File: config.mk
export PLATFORM = asap7
export DESIGN_NAME = sb_access_ctrl_flat
export DESIGN_NICKNAME = d
export VERILOG_FILES = /design/src/rtl/sb_access_ctrl_if.sv /design/src/rtl/sb_access_ctrl.sv /design/src/flat_wrapper.sv
export SDC_FILE = /design/constraint.sdc
export NUM_CORES = 1
export LEC_CHECK = 0
export ABC_AREA = 1
export BUFFER_PORTS_ARGS = -buffer_cell BUFx2_ASAP7_75t_R
export CAP_MARGIN = 20
export CORE_ASPECT_RATIO = 0.8
export CORE_MARGIN = 1
export CORE_UTILIZATION = 55
export CORNER = BC
export CTS_CLUSTER_DIAMETER = 15
export CTS_CLUSTER_SIZE = 16
export DETAILED_ROUTE_END_ITERATION = 10
export GPL_ROUTABILITY_DRIVEN = 0
export GPL_TIMING_DRIVEN = 1
export PLACE_DENSITY = 0.83
export SYNTH_ARGS = -nofsm -noshare
export SYNTH_HDL_FRONTEND = slang
export SYNTH_SLANG_ARGS = --single-unit
export TNS_END_PERCENT = 30
File: constraint.sdc
# times in ps, capacitances in fF
create_clock -name clk -period 580 [get_ports clk]
set_input_delay 116 -clock clk [delete_from_list [all_inputs] [get_ports clk]]
set_output_delay 116 -clock clk [all_outputs]
set_load 1 [all_outputs]
File: src/rtl/sb_access_ctrl_if.sv
// DMI register-access strobe and system-bus request/response bundle for sb_access_ctrl.
// The slave modport is the controller's view; master is the view of whoever drives it.
interface sb_access_ctrl_if;
    logic [6:0]  dmi_address;
    logic [31:0] dmi_wdata;
    logic        dmi_write;
    logic        dmi_read;
    logic [31:0] dmi_rdata;

    logic        bus_req;
    logic        bus_we;
    logic [31:0] bus_addr;
    logic [31:0] bus_wdata;
    logic        bus_ack;
    logic        bus_err;
    logic [31:0] bus_rdata;

    modport slave (
        input  dmi_address, dmi_wdata, dmi_write, dmi_read,
        output dmi_rdata,
        output bus_req, bus_we, bus_addr, bus_wdata,
        input  bus_ack, bus_err, bus_rdata
    );

    modport master (
        output dmi_address, dmi_wdata, dmi_write, dmi_read,
        input  dmi_rdata,
        input  bus_req, bus_we, bus_addr, bus_wdata,
        output bus_ack, bus_err, bus_rdata
    );
endinterface

File: src/rtl/sb_access_ctrl.sv
// Debug-module system-bus access controller: sbcs/sbaddress0/sbdata0 registers driving
// single 32-bit bus reads/writes with busy, error and timeout tracking.
//   state | meaning
//   IDLE  | no bus access outstanding, sbbusy=0
//   RD    | bus read outstanding, waiting for ack/err/timeout
//   WR    | bus write outstanding, waiting for ack/err/timeout
module sb_access_ctrl #(
    parameter int unsigned TIMEOUT = 255
) (
    input  logic            clk,
    input  logic            rst,
    input  logic            dmactive,
    sb_access_ctrl_if.slave sb_if
);

    typedef enum logic [1:0] {IDLE, RD, WR} state_t;

    localparam logic [6:0]  LP_ADDR_SBCS  = 7'h38;
    localparam logic [6:0]  LP_ADDR_SBADR = 7'h39;
    localparam logic [6:0]  LP_ADDR_SBDAT = 7'h3C;
    localparam logic [15:0] LP_TIMEOUT    = 16'(TIMEOUT);

    state_t      r_state;
    logic [31:0] r_sbaddress0;
    logic [31:0] r_sbdata0;
    logic        r_sbbusyerror;
    logic        r_sbreadonaddr;
    logic [2:0]  r_sbaccess;
    logic        r_sbautoincrement;
    logic        r_sbreadondata;
    logic [2:0]  r_sberror;
    logic [15:0] r_cnt;

    state_t      w_state_nxt;
    logic [31:0] w_addr_nxt;
    logic [31:0] w_data_nxt;
    logic        w_busyerr_nxt;
    logic        w_readonaddr_nxt;
    logic [2:0]  w_access_nxt;
    logic        w_autoinc_nxt;
    logic        w_readondata_nxt;
    logic [2:0]  w_err_base;
    logic [2:0]  w_err_clr;
    logic [2:0]  w_sberror_nxt;
    logic [15:0] w_cnt_nxt;
    logic [15:0] w_cnt_inc;
    logic        w_start;
    logic        w_start_we;
    logic        w_busy;
    logic        w_err_any;
    logic        w_wr;
    logic        w_rd;
    logic [31:0] w_sbcs;

    assign w_busy    = (r_state != IDLE);
    assign w_err_any = r_sbbusyerror | (r_sberror != 3'd0);
    assign w_wr      = sb_if.dmi_write;
    assign w_rd      = sb_if.dmi_read & ~sb_if.dmi_write;
    assign w_cnt_inc = r_cnt + 16'd1;

    assign w_sbcs = {3'b001, 6'b0, r_sbbusyerror, w_busy, r_sbreadonaddr, r_sbaccess,
                     r_sbautoincrement, r_sbreadondata, r_sberror, 7'd32, 2'b00, 1'b1, 2'b00};

    always_comb begin
        case (sb_if.dmi_address)
            LP_ADDR_SBCS:  sb_if.dmi_rdata = w_sbcs;
            LP_ADDR_SBADR: sb_if.dmi_rdata = r_sbaddress0;
            LP_ADDR_SBDAT: sb_if.dmi_rdata = r_sbdata0;
            default:       sb_if.dmi_rdata = 32'd0;
        endcase
    end

    assign sb_if.bus_req   = w_busy;
    assign sb_if.bus_we    = (r_state == WR);
    assign sb_if.bus_addr  = r_sbaddress0;
    assign sb_if.bus_wdata = r_sbdata0;

    always_comb begin
        w_state_nxt      = r_state;
        w_addr_nxt       = r_sbaddress0;
        w_data_nxt       = r_sbdata0;
        w_busyerr_nxt    = r_sbbusyerror;
        w_readonaddr_nxt = r_sbreadonaddr;
        w_access_nxt     = r_sbaccess;
        w_autoinc_nxt    = r_sbautoincrement;
        w_readondata_nxt = r_sbreadondata;
        w_err_base       = r_sberror;
        w_err_clr        = 3'd0;
        w_cnt_nxt        = r_cnt;
        w_start          = 1'b0;
        w_start_we       = 1'b0;

        case (r_state)
            RD, WR: begin
                if (sb_if.bus_err) begin
                    w_err_base  = 3'd7;
                    w_state_nxt = IDLE;
                end else if (sb_if.bus_ack) begin
                    if (r_state == RD)
                        w_data_nxt = sb_if.bus_rdata;
                    if (r_sbautoincrement)
                        w_addr_nxt = r_sbaddress0 + 32'd4;
                    w_state_nxt = IDLE;
                end else if (w_cnt_inc == LP_TIMEOUT) begin
                    w_err_base  = 3'd1;
                    w_state_nxt = IDLE;
                end else begin
                    w_cnt_nxt = w_cnt_inc;
                end
            end
            default: ;
        endcase

        // Busy-time DMI accesses never touch address/data, so they cannot collide with completion.
        if (w_wr && sb_if.dmi_address == LP_ADDR_SBCS) begin
            w_readonaddr_nxt = sb_if.dmi_wdata[20];
            w_access_nxt     = sb_if.dmi_wdata[19:17];
            w_autoinc_nxt    = sb_if.dmi_wdata[16];
            w_readondata_nxt = sb_if.dmi_wdata[15];
            w_err_clr        = sb_if.dmi_wdata[14:12];
            if (sb_if.dmi_wdata[22])
                w_busyerr_nxt = 1'b0;
        end else if (w_wr && sb_if.dmi_address == LP_ADDR_SBADR) begin
            if (w_busy) begin
                w_busyerr_nxt = 1'b1;
            end else begin
                w_addr_nxt = sb_if.dmi_wdata;
                w_start    = ~w_err_any & r_sbreadonaddr;
            end
        end else if (w_wr && sb_if.dmi_address == LP_ADDR_SBDAT) begin
            if (w_busy) begin
                w_busyerr_nxt = 1'b1;
            end else if (!w_err_any) begin
                w_data_nxt = sb_if.dmi_wdata;
                w_start    = 1'b1;
                w_start_we = 1'b1;
            end
        end else if (w_rd && sb_if.dmi_address == LP_ADDR_SBDAT) begin
            if (w_busy)
                w_busyerr_nxt = 1'b1;
            else
                w_start = ~w_err_any & r_sbreadondata;
        end

        if (w_start) begin
            if (r_sbaccess != 3'd2) begin
                w_err_base = 3'd4;
            end else begin
                w_state_nxt = w_start_we ? WR : RD;
                w_cnt_nxt   = 16'd0;
            end
        end

        w_sberror_nxt = w_err_base & ~w_err_clr;
    end

    always_ff @(posedge clk) begin
        if (rst || !dmactive) begin
            r_state           <= IDLE;
            r_sbaddress0      <= 32'd0;
            r_sbdata0         <= 32'd0;
            r_sbbusyerror     <= 1'b0;
            r_sbreadonaddr    <= 1'b0;
            r_sbaccess        <= 3'd2;
            r_sbautoincrement <= 1'b0;
            r_sbreadondata    <= 1'b0;
            r_sberror         <= 3'd0;
            r_cnt             <= 16'd0;
        end else begin
            r_state           <= w_state_nxt;
            r_sbaddress0      <= w_addr_nxt;
            r_sbdata0         <= w_data_nxt;
            r_sbbusyerror     <= w_busyerr_nxt;
            r_sbreadonaddr    <= w_readonaddr_nxt;
            r_sbaccess        <= w_access_nxt;
            r_sbautoincrement <= w_autoinc_nxt;
            r_sbreadondata    <= w_readondata_nxt;
            r_sberror         <= w_sberror_nxt;
            r_cnt             <= w_cnt_nxt;
        end
    end

endmodule

File: src/flat_wrapper.sv
// flat-port wrapper written by rule: the top's interface ports become plain ports
module sb_access_ctrl_flat 
#(
    parameter int unsigned TIMEOUT = 255
)
  (clk, rst, dmactive, sb_if_dmi_address, sb_if_dmi_wdata, sb_if_dmi_write, sb_if_dmi_read, sb_if_dmi_rdata, sb_if_bus_req, sb_if_bus_we, sb_if_bus_addr, sb_if_bus_wdata, sb_if_bus_ack, sb_if_bus_err, sb_if_bus_rdata);
  sb_access_ctrl_if sb_if_i ();
  input  logic clk;
  input  logic rst;
  input  logic dmactive;
  input wire logic [$bits(sb_if_i.dmi_address)-1:0] sb_if_dmi_address;
  input wire logic [$bits(sb_if_i.dmi_wdata)-1:0] sb_if_dmi_wdata;
  input wire logic [$bits(sb_if_i.dmi_write)-1:0] sb_if_dmi_write;
  input wire logic [$bits(sb_if_i.dmi_read)-1:0] sb_if_dmi_read;
  output wire logic [$bits(sb_if_i.dmi_rdata)-1:0] sb_if_dmi_rdata;
  output wire logic [$bits(sb_if_i.bus_req)-1:0] sb_if_bus_req;
  output wire logic [$bits(sb_if_i.bus_we)-1:0] sb_if_bus_we;
  output wire logic [$bits(sb_if_i.bus_addr)-1:0] sb_if_bus_addr;
  output wire logic [$bits(sb_if_i.bus_wdata)-1:0] sb_if_bus_wdata;
  input wire logic [$bits(sb_if_i.bus_ack)-1:0] sb_if_bus_ack;
  input wire logic [$bits(sb_if_i.bus_err)-1:0] sb_if_bus_err;
  input wire logic [$bits(sb_if_i.bus_rdata)-1:0] sb_if_bus_rdata;
  assign sb_if_i.dmi_address = sb_if_dmi_address;
  assign sb_if_i.dmi_wdata = sb_if_dmi_wdata;
  assign sb_if_i.dmi_write = sb_if_dmi_write;
  assign sb_if_i.dmi_read = sb_if_dmi_read;
  assign sb_if_dmi_rdata = sb_if_i.dmi_rdata;
  assign sb_if_bus_req = sb_if_i.bus_req;
  assign sb_if_bus_we = sb_if_i.bus_we;
  assign sb_if_bus_addr = sb_if_i.bus_addr;
  assign sb_if_bus_wdata = sb_if_i.bus_wdata;
  assign sb_if_i.bus_ack = sb_if_bus_ack;
  assign sb_if_i.bus_err = sb_if_bus_err;
  assign sb_if_i.bus_rdata = sb_if_bus_rdata;
  sb_access_ctrl #(.TIMEOUT(TIMEOUT)) u_core (.clk(clk), .rst(rst), .dmactive(dmactive), .sb_if(sb_if_i));
endmodule
==> impl_metrics.env <==
export IMPL_outcome="complete, no violations"
export IMPL_post_cts_resized_instances=0
export IMPL_switching_share_pct=22.9
export IMPL_globalRouteOverflowTotal=0
export IMPL_clk_pin_slew_worst_paths_ps=21
export IMPL_post_route_drc_count=0
export IMPL_fp_coreArea_sq_um=162
export IMPL_clock_fmax_mhz=2230
export IMPL_route_m3_wl_microns=973
export IMPL_clkLatencyLatePin_ps=50
export IMPL_cts_buffer_depth=2
export IMPL_detail_route_antenna_nets=0
export IMPL_drt_m2_wl_microns=830
export IMPL_min_delay_path_class="register to register"
export IMPL_report_final_slew_viol_count=0
export IMPL_p_seq_share_pct=50.2
export IMPL_initial_utilization_pct=55.6
export IMPL_rsz0062_at_grt="false"
export IMPL_wire_length_of_the_first_global_routing_pass_mm=3.42
export IMPL_hold_path_cell_count=1
export IMPL_dpl_cell_count=992
export IMPL_areaGrowthSynthToFinish_pct=16.0
export IMPL_drt_initial_drc_count=216
export IMPL_r2r_setup_slack_ps=247
export IMPL_finalSetupTns_ps=0
export IMPL_area_fraction_of_the_dominant_cell_type_after_synthesis_pct=29.8
export IMPL_crit_path_top_delay_cell="AND3x1_ASAP7_75t_R"
export IMPL_cts_max_level=3
export IMPL_syn_area_per_cell_sq_um=0.116
export IMPL_cts_root_buf="BUFx4_ASAP7_75t_R"
export IMPL_power_share_combinational_pct=7.3
export IMPL_final_instance_count_excl_fill=1009
export IMPL_worstPathMaxFanout=35
export IMPL_powerDensity_nw_per_um2=4540
export IMPL_final_period_utilization_pct=77.4
export IMPL_finish_net_count=999
export IMPL_worst_endpoint_arrival_ps=333
export IMPL_top_level_ports=176
export IMPL_worst_ep_required_time_ps=464
export IMPL_tritoncts="built"
export IMPL_synth_area_top_cells="DFFHQNx1_ASAP7_75t_R (30%), OA21x2_ASAP7_75t_R (9.1%), INVx1_ASAP7_75t_R (6.4%)"
export IMPL_timing_setup_critical_path_class="input port to output port"
export IMPL_path_cells="BUFx2, INVx1, AND3x1, BUFx3, AND3x1, AO32x1, AO21x1, BUFx2"
export IMPL_dp_hpwl_mm=1.66
export IMPL_timing_critical_path_to_type="output port"
export IMPL_placement_io_buffers=175
export IMPL_wl_m4_microns=321
export IMPL_reg2reg_from="u_core.r_state[1]"
export IMPL_grt_util_all_layers_pct=12.2
export IMPL_maxCapViolations=0
export IMPL_cellLeakagePower_nw=70.1
export IMPL_overall_die_area_sq_um=219
export IMPL_timing_hold_worst_endpoint="u_core.r_cnt[10]"
export IMPL_num_antenna_cells=0
export IMPL_cts_hold_buf=0
export IMPL_max_slew_worst_pin_slew_ps=168
export IMPL_hold_path_startpoint="u_core.r_cnt[10]"
export IMPL_synthDominantAreaCellType="DFFHQNx1_ASAP7_75t_R"
export IMPL_drt_wirelength_per_cell_microns=2.23
export IMPL_post_cts_setup_buffers=0
export IMPL_number_of_warnings_printed_during_yosys_synthesis=1
export IMPL_ys_types=37
export IMPL_hold_viol_final=0
export IMPL_std_cell_rows=42
export IMPL_first_global_vias=6864
export IMPL_start_kind="input port"
export IMPL_skew_ps=3.15
export IMPL_synth_fp_nets=853
export IMPL_irDropWorstVdd_v=0.00180
export IMPL_synth_yosys_seq_area_share_pct=29.8
export IMPL_drt_pass1_iter_count=4
export IMPL_largest_net_degree_at_the_start_of_global_routing=48
export IMPL_power_switching_mw=0.108
export IMPL_final_setup_viol_count=0
export IMPL_netlist_area_sq_um=89.9
export IMPL_r2r_end="u_core.sb_if.bus_wdata[19]"
export IMPL_clock_sink_count=92
export IMPL_avgViaCountPerCell=7.55
export IMPL_timing_critical_path_slowest_cell_delay_ps=86
export IMPL_syn_instance_count=775
export IMPL_max_slew_margin_pct=47.4
export IMPL_share_of_final_layout_standard_cells_stronger_than_drive_strength_1_pct=37.1
export IMPL_share_of_total_power_in_the_clock_network_pct=42.6
export IMPL_internal_power_mw=0.365
export IMPL_dr_total_vias=7620
export IMPL_wirelength_mm=2.25
export IMPL_cts_buffers_inserted=9
export IMPL_die_w_microns=16.3
export IMPL_min_period_ps=449
export IMPL_synth_ff_latch_count=92
export IMPL_die_h_microns=13.4
export IMPL_worst_r2r_path_depth=7
power by group through the flow:
stage                     combinational, mW  clock [mW]  sequential, mW
after global routing                 0.0359       0.206           0.238
after global placement               0.0339           0           0.248
after CTS                            0.0341       0.200           0.238
after detailed placement             0.0340           0           0.248
final                                0.0343       0.202           0.238
after floorplan                      0.0188           0           0.248
final cells by class:
| class | count | area (sq um) |
|---|---|---|
| clock inverter | 2 | 0.190 |
| sequential | 92 | 26.8 |
| fill | 892 | 57.4 |
| tap | 84 | 2.45 |
| clock buffer | 13 | 2.35 |
| inverter | 134 | 5.92 |
| multi-input combinational | 503 | 53.2 |
| timing repair buffer | 181 | 13.4 |
worst max path at each step:
stage,start,endpoint
after floorplan,sb_if_dmi_address[6],sb_if_dmi_rdata[14]
after global placement,sb_if_dmi_address[6],sb_if_dmi_rdata[13]
after detailed placement,sb_if_dmi_address[6],sb_if_dmi_rdata[13]
after CTS,sb_if_dmi_address[6],sb_if_dmi_rdata[13]
after global routing,sb_if_dmi_address[6],sb_if_dmi_rdata[13]
final,sb_if_dmi_address[6],sb_if_dmi_rdata[13]
placed cells by master, fill, tap and decap left out, types with 4 or more instances in the layout:
cell,Yosys,routed
OR4x1_ASAP7_75t_R,4,4
OAI22x1_ASAP7_75t_R,6,6
OA21x2_ASAP7_75t_R,80,80
OAI21x1_ASAP7_75t_R,21,21
AO32x1_ASAP7_75t_R,29,29
DFFHQNx1_ASAP7_75t_R,92,92
OA211x2_ASAP7_75t_R,9,9
BUFx4_ASAP7_75t_R,0,9
INVx1_ASAP7_75t_R,132,132
BUFx3_ASAP7_75t_R,2,4
NAND2x2_ASAP7_75t_R,4,4
NOR2x1_ASAP7_75t_R,59,58
XOR2x2_ASAP7_75t_R,27,27
AND4x1_ASAP7_75t_R,32,32
NOR3x1_ASAP7_75t_R,8,8
AND3x1_ASAP7_75t_R,57,57
AO21x1_ASAP7_75t_R,61,61
AND2x2_ASAP7_75t_R,13,13
NOR2x2_ASAP7_75t_R,3,4
BUFx2_ASAP7_75t_R,38,175
AOI21x1_ASAP7_75t_R,23,23
NAND3x1_ASAP7_75t_R,13,13
NAND2x1_ASAP7_75t_R,39,39
through the flow:
stage | worst slack [ps] | hold slack, ps | area [sq um] | power (mW) | utilization (%)
finish | 131 | 43.2 | 104 | 0.474 | 64.5
global route | 124 | 43.5 | 104 | 0.480 | 64.5
CTS | 133 | 41.9 | 104 | 0.472 | 64.3
detailed placement | 133 | 41.3 | 101 | 0.282 | 62.8
global placement | 137 | 41.5 | 101 | 0.282 | 62.8
floorplan | 229 | 38.9 | 89.9 | 0.266 | -
worst max-delay path, delay by kind of cell:
| kind | cells | cell delay, ps |
|---|---|---|
| simple gates | 2 | 102 |
| buf+inv | 4 | 64 |
| compound gates | 2 | 45 |
metal layers:
| layer | track usage, % | up-vias | share of wire, % |
|---|---|---|---|
| M1 | - | 2912 | - |
| M2 | 29.5 | 3937 | 37 |
| M3 | 22.4 | 649 | 43 |
| M4 | 4.05 | 122 | 14 |
| M5 | 4.09 | 0 | 5.6 |
| M6 | 0 | 0 | 0 |
| M7 | 0 | - | 0 |
registers in the layout, indices dropped and copies added (netlist names):
register,flops
u_core.sb_if.bus_wdata,32
u_core.r_sbreadondata,1
u_core.sb_if.bus_addr,32
u_core.r_sbaccess,3
u_core.r_cnt,16
u_core.r_sbautoincrement,1
u_core.r_sbbusyerror,1
u_core.r_state,2
u_core.r_sberror,3
u_core.r_sbreadonaddr,1
cell usage after synthesis, drive strengths merged:
master / number
OR3: 1
AND2: 15
AO21: 61
XNOR2: 1
AO31: 1
OR5: 1
DFFHQN: 92
OAI22: 6
OA21: 80
NOR2: 62
BUF: 46
INV: 134
AND3: 58
AND5: 1
NAND2: 43
AO32: 29
OA211: 9
OR2: 3
NOR3: 8
OAI21: 21
AND4: 32
XOR2: 27
OR4: 4
AO221: 3
AOI211: 1
AOI21: 23
NAND3: 13
logic make-up (layout without fill, tap and decap cells):
group / Yosys count / in the layout / share of synthesized area [%]
XOR/XNOR: 28 / 28 / 5.00
flip-flops: 92 / 92 / 29.8
AND/OR/NAND/NOR: 241 / 241 / 26.5
AO/OA/AOI/OAI: 234 / 234 / 27.6
buffers and inverters: 180 / 330 / 11.1
No activity file was read; power rests on OpenSTA's default activity.
